`src/rtl/xbar_pkt_switch.sv`:
```
// Packet-aware N x M crossbar with per-output round-robin arbitration.
// A grant is held from the first beat through the last beat of a packet.
// Optional per-output packet counters: define XBAR_PKT_CNT_EN.
module xbar_pkt_switch #(
    parameter int XBAR_INPUT     = 4,
    parameter int XBAR_INPUT_L2  = $clog2(XBAR_INPUT),
    parameter int XBAR_OUTPUT    = 4,
    parameter int XBAR_OUTPUT_L2 = (XBAR_OUTPUT > 1) ? $clog2(XBAR_OUTPUT) : 1,
    parameter int XBAR_WIDTH     = 8
) (
    input  logic                                      clk,
    input  logic                                      rstn,
    input  logic [XBAR_INPUT-1:0][XBAR_WIDTH-1:0]     in_data,
    input  logic [XBAR_INPUT-1:0][XBAR_OUTPUT_L2-1:0] in_dest,
    input  logic [XBAR_INPUT-1:0]                     in_valid,
    input  logic [XBAR_INPUT-1:0]                     in_last,
    output logic [XBAR_INPUT-1:0]                     in_ready,
    output logic [XBAR_OUTPUT-1:0][XBAR_WIDTH-1:0]    out_data,
    output logic [XBAR_OUTPUT-1:0]                    out_valid,
    output logic [XBAR_OUTPUT-1:0]                    out_last,
`ifdef XBAR_PKT_CNT_EN
    output logic [XBAR_OUTPUT-1:0][31:0]              out_pkt_cnt,
`endif
    input  logic [XBAR_OUTPUT-1:0]                    out_ready
);

    typedef enum logic {
        ST_IDLE = 1'b0,
        ST_LOCK = 1'b1
    } state_e;

    state_e                   state_q  [XBAR_OUTPUT];
    state_e                   state_d  [XBAR_OUTPUT];
    logic [XBAR_INPUT_L2-1:0] grant_q  [XBAR_OUTPUT];
    logic [XBAR_INPUT_L2-1:0] grant_d  [XBAR_OUTPUT];
    logic [XBAR_INPUT_L2-1:0] rr_ptr_q [XBAR_OUTPUT];
    logic [XBAR_INPUT_L2-1:0] rr_ptr_d [XBAR_OUTPUT];

    logic [XBAR_INPUT-1:0]                  locked;
    logic [XBAR_OUTPUT-1:0][XBAR_INPUT-1:0] req;

    // First requester at or after ptr, searching cyclically upward.
    // Returns {found, index}.
    function automatic logic [XBAR_INPUT_L2:0] rr_pick(
        input logic [XBAR_INPUT-1:0]    r,
        input logic [XBAR_INPUT_L2-1:0] ptr
    );
        logic                     found;
        logic [XBAR_INPUT_L2-1:0] win;
        logic [XBAR_INPUT_L2-1:0] idx;
        found = 1'b0;
        win   = '0;
        for (int k = 0; k < XBAR_INPUT; k++) begin
            idx = XBAR_INPUT_L2'((int'(ptr) + k) % XBAR_INPUT);
            if (!found && r[idx]) begin
                found = 1'b1;
                win   = idx;
            end
        end
        return {found, win};
    endfunction

    // Inputs held by a locked output; only those may see ready.
    always_comb begin
        locked   = '0;
        in_ready = '0;
        for (int m = 0; m < XBAR_OUTPUT; m++) begin
            if (state_q[m] == ST_LOCK) begin
                locked[grant_q[m]]   = 1'b1;
                in_ready[grant_q[m]] = out_ready[m];
            end
        end
    end

    // Request matrix: a free, valid input asks only for its own destination.
    always_comb begin
        req = '0;
        for (int m = 0; m < XBAR_OUTPUT; m++) begin
            for (int i = 0; i < XBAR_INPUT; i++) begin
                req[m][i] = in_valid[i] && !locked[i] &&
                            (in_dest[i] == XBAR_OUTPUT_L2'(m));
            end
        end
    end

    // Per-output arbiter next state: grant in IDLE, release on last beat.
    always_comb begin
        logic [XBAR_INPUT_L2:0] pick;
        for (int m = 0; m < XBAR_OUTPUT; m++) begin
            state_d[m]  = state_q[m];
            grant_d[m]  = grant_q[m];
            rr_ptr_d[m] = rr_ptr_q[m];
            pick        = rr_pick(req[m], rr_ptr_q[m]);
            if (state_q[m] == ST_IDLE) begin
                if (pick[XBAR_INPUT_L2]) begin
                    grant_d[m] = pick[XBAR_INPUT_L2-1:0];
                    state_d[m] = ST_LOCK;
                end
            end else begin
                if (in_valid[grant_q[m]] && out_ready[m] &&
                    in_last[grant_q[m]]) begin
                    state_d[m]  = ST_IDLE;
                    rr_ptr_d[m] = (int'(grant_q[m]) == XBAR_INPUT - 1) ?
                                  '0 : grant_q[m] + 1'b1;
                end
            end
        end
    end

    // Arbiter state registers.
    always_ff @(posedge clk or negedge rstn) begin
        if (!rstn) begin
            for (int m = 0; m < XBAR_OUTPUT; m++) begin
                state_q[m]  <= ST_IDLE;
                grant_q[m]  <= '0;
                rr_ptr_q[m] <= '0;
            end
        end else begin
            for (int m = 0; m < XBAR_OUTPUT; m++) begin
                state_q[m]  <= state_d[m];
                grant_q[m]  <= grant_d[m];
                rr_ptr_q[m] <= rr_ptr_d[m];
            end
        end
    end

    // Locked outputs pass the granted input straight through.
    always_comb begin
        out_data  = '0;
        out_valid = '0;
        out_last  = '0;
        for (int m = 0; m < XBAR_OUTPUT; m++) begin
            if (state_q[m] == ST_LOCK) begin
                out_data[m]  = in_data[grant_q[m]];
                out_valid[m] = in_valid[grant_q[m]];
                out_last[m]  = in_last[grant_q[m]];
            end
        end
    end

`ifdef XBAR_PKT_CNT_EN
    logic [31:0] cnt_q [XBAR_OUTPUT];
    logic [31:0] cnt_d [XBAR_OUTPUT];

    // Count accepted last beats; wraps naturally at 2^32.
    always_comb begin
        for (int m = 0; m < XBAR_OUTPUT; m++) begin
            cnt_d[m] = cnt_q[m] +
                       {31'd0, out_valid[m] & out_ready[m] & out_last[m]};
            out_pkt_cnt[m] = cnt_q[m];
        end
    end

    // Packet counter registers.
    always_ff @(posedge clk or negedge rstn) begin
        if (!rstn) begin
            for (int m = 0; m < XBAR_OUTPUT; m++) begin
                cnt_q[m] <= '0;
            end
        end else begin
            for (int m = 0; m < XBAR_OUTPUT; m++) begin
                cnt_q[m] <= cnt_d[m];
            end
        end
    end
`endif

endmodule

```
`config.mk`:
```
export PLATFORM = asap7
export DESIGN_NAME = xbar_pkt_switch
export DESIGN_NICKNAME = d
export VERILOG_FILES = /design/src/rtl/xbar_pkt_switch.sv
export SDC_FILE = /design/constraint.sdc
export NUM_CORES = 1
export LEC_CHECK = 0
export BUFFER_PORTS_ARGS = -buffer_cell BUFx2_ASAP7_75t_R
export CELL_PAD_IN_SITES_DETAIL_PLACEMENT = 1
export CELL_PAD_IN_SITES_GLOBAL_PLACEMENT = 1
export CORE_MARGIN = 1.2
export CORE_UTILIZATION = 46
export CORNER = BC
export CTS_BUF_LIST = BUFx4_ASAP7_75t_R BUFx8_ASAP7_75t_R
export DETAILED_ROUTE_END_ITERATION = 10
export HOLD_SLACK_MARGIN = 6.0
export PLACE_DENSITY_LB_ADDON = 0.1
export SLEW_MARGIN = 25
export SYNTH_ARGS = -nofsm -noshare
export SYNTH_HDL_FRONTEND = slang
export SYNTH_SLANG_ARGS = --single-unit
```
`constraint.sdc`:
```
# times in ps, capacitances in fF
create_clock -name clk -period 555 [get_ports clk]
set_input_delay 27.75 -clock clk [delete_from_list [all_inputs] [get_ports clk]]
set_output_delay 27.75 -clock clk [all_outputs]
set_load 5 [all_outputs]
```
After elaboration in Yosys (flattened, before gate mapping):

Index checks and enable logic that the tools add are counted.

* word-level logic and storage cells: 283
* flip-flop bits (word level): 20
* bits of input ports: 54
* output and inout bits: 44

* reductions and logical operators: 72
* $lt $le $gt $ge: 24
* multiplexer cells: 135
* bitwise operators: 8
* equality and inequality tests: 16
* add/sub/neg operators: 16

Operator list (count)
* 8-bit binary-select mux with 2-bit select: 4
* 1-bit 2-to-1 mux: 64
* 8-bit 2-to-1 mux: 8
* 2-bit by 3-bit less-than comparator with 1-bit output (second input constant): 20
* 1-bit binary-select mux with 2-bit select: 24
* 1-bit logical AND: 44
* 2-bit 2-to-1 mux: 20
* 4-bit 2-to-1 mux: 8
* 2-bit by 1-bit adder with 2-bit output (second input constant): 8
* 2-bit adder (second input constant): 8
* 2-bit by 1-bit equality test with 1-bit output (second input constant): 8
* 2-bit equality test (second input constant): 8
* 1-bit zero test: 16
* 2-bit AND reduction: 8
* 4-bit bitwise mux: 3
* 4-bit OR: 3
* 1-bit demux with 2-bit select: 4
* 2-bit by 1-bit >= comparator with 1-bit output (second input constant): 4
* 2-bit zero test: 4
* 4-bit AND: 1
* 1-bit inverter: 4

Longest topological paths before layout:

Gate-level depths: netlist of run 1.

* depth in word-level cells: 28
* mapped depth: 9
* mapped depth without buffers: 7

Worst setup path after synthesis of run 1:

Ideal clock, no wire load.

* path type: reg2reg
* start: reg state_q[1] (netlist name)
* end: reg grant_q[4] (netlist name)
* path buffers: 2
* arrival time: 210.2 ps
* library setup time: 14.8 ps
* path slack: 330.1 ps
* clock period less this slack: 224.9 ps
* cell stages (with the launch flop): 10
* required time: 540.2 ps
* path through: DFFASRHQNx1 -> BUFx4f -> INVx1 -> BUFx2 -> AO32x1 -> OR3x1 -> AO21x1 -> AO32x1 -> AOI211x1 -> AO21x1

* longest elaborated chain between the ends: 19
* elaborated cells on any way between the ends: 38
* classes of those cells: mux: 18; bitwise: 1; reduce/logical: 19

RTL lines
* start: declaration: line 32 `state_e state_q [XBAR_OUTPUT];`
* start signal: indexed assignment: line 120 `state_q[m] <= state_d[m];`
* 4-bit 2-to-1 mux (*): line 68 `if (state_q[m] == ST_LOCK) begin`
* 4-bit OR (no source line)
* 4-bit 2-to-1 mux (*): line 68
* 1-bit zero test: line 80 `req[m][i] = in_valid[i] && !locked[i] &&`
* 1-bit logical AND (2 in a row): line 80
* 1-bit binary-select mux with 2-bit select: line 55 `if (!found && r[idx]) begin`
* 1-bit 2-to-1 mux (implied by the code): line 55
* 1-bit 2-to-1 mux: line 55
* [... 2 more ...]
* 1-bit 2-to-1 mux: line 55
* 1-bit zero test: line 55
* 1-bit logical AND: line 55
* 1-bit 2-to-1 mux: line 55
* 1-bit zero test: line 55
* 1-bit logical AND: line 55
* 1-bit 2-to-1 mux: line 55
* 2-bit AND reduction (no source line)
* end signal: indexed assignment: line 121 `grant_q[m] <= grant_d[m];`
* end: declaration: line 34 `logic [XBAR_INPUT_L2-1:0] grant_q [XBAR_OUTPUT];`

Every way passes the cells marked *; elsewhere a longest branch is shown, timed or not. The select of a mux whose other input is x is not followed.
A chain may end at the register's enable or synchronous reset.

Worst setup path in the final report of run 1:

* start: reg grant_q[5] (netlist name)
* end: out in_ready[0]

* longest elaborated chain between the ends: 10
* elaborated cells on any way between the ends: 11
* classes of those cells: order compare: 2; mux: 8; reduce/logical: 1

RTL lines
* 2-bit by 3-bit less-than comparator with 1-bit output (implied by the code) / 2-bit by 1-bit >= comparator with 1-bit output (equally long branches): line 70 `in_ready[grant_q[m]] = out_ready[m];`
* 1-bit logical AND (implied by the code): line 70
* 1-bit 2-to-1 mux (implied by the code): line 70
* 1-bit demux with 2-bit select (*): line 70
* 4-bit bitwise mux (*): line 70
* 4-bit 2-to-1 mux (*): line 68
* 4-bit bitwise mux: line 70
* 4-bit 2-to-1 mux (*): line 68
* 4-bit bitwise mux: line 70
* 4-bit 2-to-1 mux (*): line 68
* end: declaration: line 17 `output logic [XBAR_INPUT-1:0] in_ready,`

Every way passes the cells marked *; elsewhere a longest branch is shown, timed or not.

==> key figures, run 1 <==
Timing
  • Maximum clock rate: 2980 MHz
  • Worst rel slew slack: 49.9%
  • Pins Over Slew Limit: 0
  • Final Critical Period: 335 ps
  • Worst-Margin Slew: 160 ps
  • Final hold viol count: 0
  • Fin Setup TNS: 0 ps
  • Final setup skew: 2.30 ps
  • Final setup vio count: 0
  • Unrepaired setup endpoints after global routing: no
  • Final period util: 60.4%

Min path
  • Hold WC Path Type: primary input to async pin

Yosys
  • Number of distinct library cells after synthesis: 35
  • Largest family of logic cells by synthesized area: compound AO/OA/AOI/OAI gates
  • Post-Syn Area: 55.7 um2
  • Simple-gate share of the synthesized area: 32.3%
  • Post-synthesis xor/xnor area fraction: 1.15%
  • Adder-Cell Fraction of Synth Area: 0%
  • Mapped Cells: 548
  • Synth top area cells: OA211x2, DFFASRHQNx1, AO21x1, NAND2x1, AND2x2
  • Post-synth ARST share: between 90% and 100%
  • Post-synthesis compound-gate area fraction: 40.2%
  • Yosys warning count: 1
  • Synth top area share: 15.7%
  • Mean Syn Cell Area: 0.102 um2
  • Seq cells post-synth: 20
  • Ys flop type: DFFASRHQNx1
  • Leading area contributor after synthesis: OA211x2
  • Sequential share of the synthesized area: 13.6%

Place
  • Port-buffer cells: 97
  • Placer congestion estimate: 0.559
  • Post-DP Area: between 60 and 70 um2
  • Hpwl dp: 1.40 mm

Cells and area
  • Fin nets: 687
  • Register area: 7.58 um2
  • Share of cells above drive strength 1: between 40% and 50%
  • Area growth syn-to-layout: 13.6%
  • Design Area, Final: 63.3 um2
  • Final core occ: 53.7%
  • ANT cells: 0
  • Fillers: 1025
  • Area of the multi-input gates: 41.0 um2

Clocking
  • Post-CTS Hold Buffers: 1
  • CTS Buf Count: 3
  • Clock-pin slew on the worst setup and hold paths: 16 ps
  • # clock sinks: 20
  • Post-CTS setup buffers: 0
  • Clock Latency Late Sink: ~39 ps
  • Post-CTS resize count: 0
  • Root buffer cell: BUFx4
  • CTS max path bufs: 2
  • CTS tree: done
  • H-Tree Depth: 1

Power
  • P_leak: 37.1 nW
  • Power per Cell Area: between 15000 and 20000 nW/um2
  • VDD IR max: 7520 uV

Floorplanning
  • # rows: 40
  • # IOs: 98
  • Initial Utilization: between 40 and 50%
  • Die Y: around 13 um
  • Core region area: approximately 120 um2
  • Die area: ~180 um2
  • Die width: approximately 13 um

Detailed routing
  • WL M3: 937 um
  • M2 wire length: 593 um
  • Vias: 5519
  • Routed Wire Length: 1.79 mm
  • DRC: 0
  • WL M4: 204 um
  • Vias per cell: 7.76
  • Routed Antenna Nets: 0
  • Wirelength per Cell: 2.51 um
  • Initial DRT Pass Iterations: 4
  • Top Metal Used: M5
  • DR iter-0 viols: approximately 150

Setup path
  • Critical Path End Type: output pin
  • Reg-to-reg slack, setup: 239 ps
  • Reg2Reg Launch Point: grant_q[5]
  • Worst reg2reg endpoint: grant_q[1]
  • WP data required: around 530 ps
  • Crit start category: register
  • Worst reg2reg path depth: 7
  • Worst Path Max Fanout: 19
  • Data arrival, critical path: 307 ps
  • Critical path class: register to output pin

GRT
  • Tot GR Track Use: 11.8%
  • Pin count of the biggest net entering global routing: 38
  • Vias in the first global route: 5202
  • Grt ovf: 0
  • Global-route wire length before repair: about 2.7 mm

Status
  • Outcome: completed

Run
  • # Max-Cap Violations: 0
critical path, stage by stage, from the launching register on:
cell and delay, ps:
DFFASRHQNx1 88, INVx1 56, OR3x1 36, AND5x1 22, OA21x2 19, OAI21x1 10, OAI21x1 9, BUFx2 20
report_power, final:
part           internal [mW]  total, mW  switching [mW]  leakage, nW
clock                 0.0131     0.0295          0.0164        0.228
sequential            0.0926      0.194           0.101         2.38
combinational          0.441      0.927           0.486         34.5
state kept, by name, indices dropped and copies added, names as in the netlist:
register	flops
grant_q	8
rr_ptr_q	8
state_q	4
worst max-delay path by stage:
stage | to | depth (start not counted) | slack (ps) | from
after floorplan | grant_q[4] | 9 | 330 | state_q[1]
after global placement | grant_q[1] | 7 | 253 | grant_q[5]
after detailed placement | grant_q[1] | 7 | 249 | grant_q[5]
after CTS | in_ready[0] | 7 | 226 | grant_q[5]
after global routing | in_ready[0] | 7 | 213 | grant_q[5]
final | in_ready[0] | 7 | 220 | grant_q[5]
cell usage in the layout, fill, tap and decap left out, types with 5 or more instances in the layout:
master       instances
AO32x1               5
OA211x2             75
DFFASRHQNx1         20
OR4x1                6
OA21x2              18
OR3x1               20
BUFx2               98
INVx1               83
AND4x1              15
TIEHIx1             20
NOR2x1              25
AND3x1               6
AO21x1              76
AND2x2              48
NAND2x1             67
through the flow:
| step | power (mW) | setup slack, ps | cells | hold slack, ps |
|---|---|---|---|---|
| global placement | 1.10 | 253 | 707 | 37.8 |
| global route | 1.19 | 213 | 711 | 7.00 |
| finish | 1.15 | 220 | 711 | 6.36 |
| detailed placement | 1.12 | 249 | 707 | 37.8 |
| CTS | 1.15 | 226 | 711 | 7.44 |
| floorplan | 0.964 | 330 | 567 | 10.8 |
layout make-up:
cell class | instances | area share (%)
Sequential cell | 20 | 12.0
Inverter | 84 | 5.83
Timing Repair Buffer | 102 | 11.8
Tap cell | 80 | 3.69
Clock buffer | 3 | 0.484
Multi-Input combinational cell | 402 | 64.8
Tie cell | 20 | 1.38
kinds of logic after synthesis:
logic type	after synthesis
buffers and inverters	125
AND/OR/NAND/NOR	195
other	1
flip-flops	20
XOR/XNOR	4
AO/OA/AOI/OAI	203
synth_stat cells (5+ instances only):
cell type	n
AND3x1	6
OA21x2	18
INVx1	83
BUFx2	32
AND2x2	48
OR3x1	20
OA211x2	75
AO32x1	5
DFFASRHQNx1	20
NOR2x1	25
NAND2x1	67
AO21x1	76
AND4x1	15
OR4x1	6
layer usage:
layer,up-vias,global-route usage [%]
M1,2068,-
M2,3003,24.7
M3,392,26.4
M4,56,3.22
M5,0,2.59
M6,0,0
M7,-,0
(Power assumes the default switching activity.)
==> run 2, diff against run 1 <==
Settings changed: ABC_AREA set to 1, CORE_UTILIZATION 46 to 44.
Clock period 555 ps to 330 ps, I/O delays scaled along.
==> run 2 against run 1 <==
Effect of this change:
- flip-flop and latch count stayed put
- count of clock-buffer cells in the layout did not move
- clock skew up 0.47 ps
- sequential share of layout area fell by 0.41 points
- utilization is 1.3 points lower
- global-route usage down 1.4 points
- combinational power is 130% higher
- cell count decreased by 4.1%
- routed wire length shrank 6.9%
- sequential power grew 41%
- first-iteration DRC count is 42% lower
- setup slack got worse by 170 ps
==> key figures, run 2 <==
Detailed routing
  • Wirelength per Cell: 2.44 um
  • DRC: 0
  • Routed Antenna Nets: 0
  • Top Metal Used: M5
  • WL M4: ~130 um
  • Routed Wire Length: between 1.5 and 2 mm
  • Vias per cell: 7.36
  • Initial DRT Pass Iterations: 3
  • Vias: roughly 5000
  • DR iter-0 viols: 87
  • M2 wire length: 657 um
  • WL M3: 830 um

Cells and area
  • Share of cells above drive strength 1: around two fifths
  • Area of the multi-input gates: 43.3 um2
  • Design Area, Final: roughly 66 um2
  • Final core occ: between 50% and 60%
  • Final Non-Filler Cells: 682
  • Biggest regs: grant_q (8), rr_ptr_q (8), state_q (4)
  • Most frequent cells in the layout: BUFx2, AO22x1, OAI21x1
  • Area growth syn-to-layout: 15.2%
  • Commonest non-fill, non-tap cell in the layout: BUFx2
  • Fillers: approximately 990
  • ANT cells: 0
  • Register area: 7.58 um2
  • Fin nets: 656

Timing
  • Final setup vio count: 0
  • Final Critical Period: 277 ps
  • Worst rel slew slack: about three quarters
  • Final setup skew: 2.77 ps
  • Unrepaired setup endpoints after global routing: no
  • Maximum clock rate: 3600 MHz
  • Final period util: 84.1%
  • Final hold viol count: 0
  • Pins Over Slew Limit: 0
  • Fin Setup TNS: 0 ps
  • Worst-Margin Slew: 76.6 ps

Yosys
  • Number of distinct library cells after synthesis: 33
  • Most common cell in the netlist: AO22x1
  • Top cells by count, synth: AO22x1, OAI21x1, INVx1, NOR2x1, OA21x2
  • Leading area contributor after synthesis: AO22x1
  • Adder-Cell Fraction of Synth Area: 0%
  • Synth top area cells: AO22x1, DFFASRHQNx1, OAI21x1, OA21x2, NOR2x1
  • Largest family of logic cells by synthesized area: compound AO/OA/AOI/OAI gates
  • Post-synthesis compound-gate area fraction: 46.2%
  • Mapped Cells: around 500
  • Seq cells post-synth: 20
  • Synth top area share: between 15 and 20%
  • Post-Syn Area: ~57 um2
  • Mean Syn Cell Area: roughly 0.11 um2
  • Yosys warning count: 1
  • Ys flop type: DFFASRHQNx1
  • Post-synthesis xor/xnor area fraction: 1.13%
  • Sequential share of the synthesized area: 13.3%
  • Simple-gate share of the synthesized area: between 20 and 30%
  • Post-synth ARST share: between 90% and 100%

Setup path
  • Crit path cell chain: INVx3 -> NOR2x2 -> NAND2x1 -> NAND2x1 -> INVx2 -> NAND2x2 -> OAI21x1 -> NAND2x2 -> NAND2x2 -> INVx4 -> NAND2x2 -> NAND2x2 -> INVx3 -> OAI21x1 -> OAI21x1
  • WP data required: 357 ps
  • Critical path class: register to register
  • Slowest stage cell on the critical path: DFFASRHQNx1
  • Crit start category: register
  • Critical Path Most Common Cell: NAND2x2
  • Critical Path End Type: register
  • Worst Path Max Fanout: 12
  • Data arrival, critical path: 304 ps
  • Delay of the slowest cell on the worst path: between 60 and 70 ps

Clocking
  • CTS Buf Count: 3
  • Post-CTS setup buffers: 0
  • Root buffer cell: BUFx4
  • H-Tree Depth: 1
  • # clock sinks: 20
  • CTS tree: done
  • Clock Latency Late Sink: between 40 and 50 ps
  • Clock-pin slew on the worst setup and hold paths: roughly 18 ps
  • CTS max path bufs: 2

Floorplanning
  • # rows: 41
  • Die width: approximately 14 um
  • Core region area: 125 um2
  • Die area: around 190 um2
  • Die Y: 13.8 um
  • Initial Utilization: around 46%
  • # IOs: 98

Place
  • Port-buffer cells: 97
  • Post-DP Area: between 60 and 70 um2
  • Hpwl dp: roughly 1.4 mm
  • Placed cells: 676
  • Placer congestion estimate: 0.571

Min path
  • Hold WC Path Type: primary input to register

Power
  • VDD IR max: approximately 14000 uV
  • Power per Cell Area: 37300 nW/um2
  • P_leak: 34.9 nW

GRT
  • Vias in the first global route: 4817
  • Tot GR Track Use: 10.5%
  • Grt ovf: 0
  • Global-route wire length before repair: 2.58 mm
  • Pin count of the biggest net entering global routing: 21

Run
  • # Max-Cap Violations: 0

Status
  • Outcome: completed
==> run 2: cell types whose count changed after synthesis, sizes merged, moves of 20 or more <==
cell,previous run,this run
AO22,2,76
AND2,50,19
OA211,75,0
OA21,18,46
NOR2,25,59
OR3,20,0
AO21,76,20
OAI21,3,50
==> run 2: where the power goes <==
part	switching (mW)	internal, mW	total, mW
Combinational	1.29	0.833	2.12
Sequential	0.115	0.159	0.274
Clock	0.0288	0.0220	0.0508
Total	1.43	1.01	2.44
==> run 2: kinds of logic (layout without fill, tap and decap cells) <==
family,Yosys count,in the layout
AOI/OAI and AO/OA,224,224
and+or+nand+nor,157,157
buffers and inverters,96,175
DFF,20,20
xor gates and xnor gates,4,4
other,1,20
==> run 2: repair_timing <==
| item | in CTS | in global routing |
|---|---|---|
| resized for setup | 0 | 0 |
| endpoints found under the hold margin | 20 | 0 |
| hold buffers | 3 | 0 |
==> run 2: critical path, delay by kind of cell, from the launching register on <==
family | cells | cell delay, ps
AO/OA/AOI/OAI | 3 | 35
buffers and inverters | 4 | 43
flip-flops | 1 | 65
AND/OR/NAND/NOR | 8 | 114
==> run 2: final timing paths <==
kind                       slack (ps)         start           to  cells after the start
max                                53    grant_q[2]   grant_q[1]                     15
max in group asynchronous         295          rstn   state_q[3]                      4
min in group asynchronous          15          rstn  rr_ptr_q[3]                      4
min                                13  out_ready[2]   state_q[1]                      3
min reg2reg                        48    state_q[1]   state_q[1]                      1
max reg2reg                        53    grant_q[2]   grant_q[1]                     15
==> run 2: cell type report <==
| cell class | instances | area share [%] |
|---|---|---|
| Clock buffer | 3 | 0.467 |
| Inverter | 69 | 5.34 |
| Multi-Input combinational cell | 385 | 66.1 |
| Sequential cell | 20 | 11.6 |
| Tap cell | 82 | 3.65 |
| Tie cell | 20 | 1.34 |
| Timing Repair Buffer | 103 | 11.5 |
==> run 2: stage by stage <==
stage	total power [mW]	worst slack, ps	hold slack [ps]
3_5_place_dp	2.40	58.3	25.8
6_report	2.44	52.6	12.7
3_3_place_gp	2.38	60.8	26.0
4_1_cts	2.45	53.9	12.7
2_1_floorplan	2.09	95.7	-0.403
5_1_grt	2.54	42.3	13.5
==> run 2: per-layer routing <==
| layer | vias to the layer above | GRT usage, % |
|---|---|---|
| M7 | - | 0 |
| M6 | 0 | 0 |
| M5 | 0 | 1.89 |
| M4 | 47 | 2.49 |
| M3 | 269 | 22.4 |
| M2 | 2765 | 23.8 |
| M1 | 1938 | - |
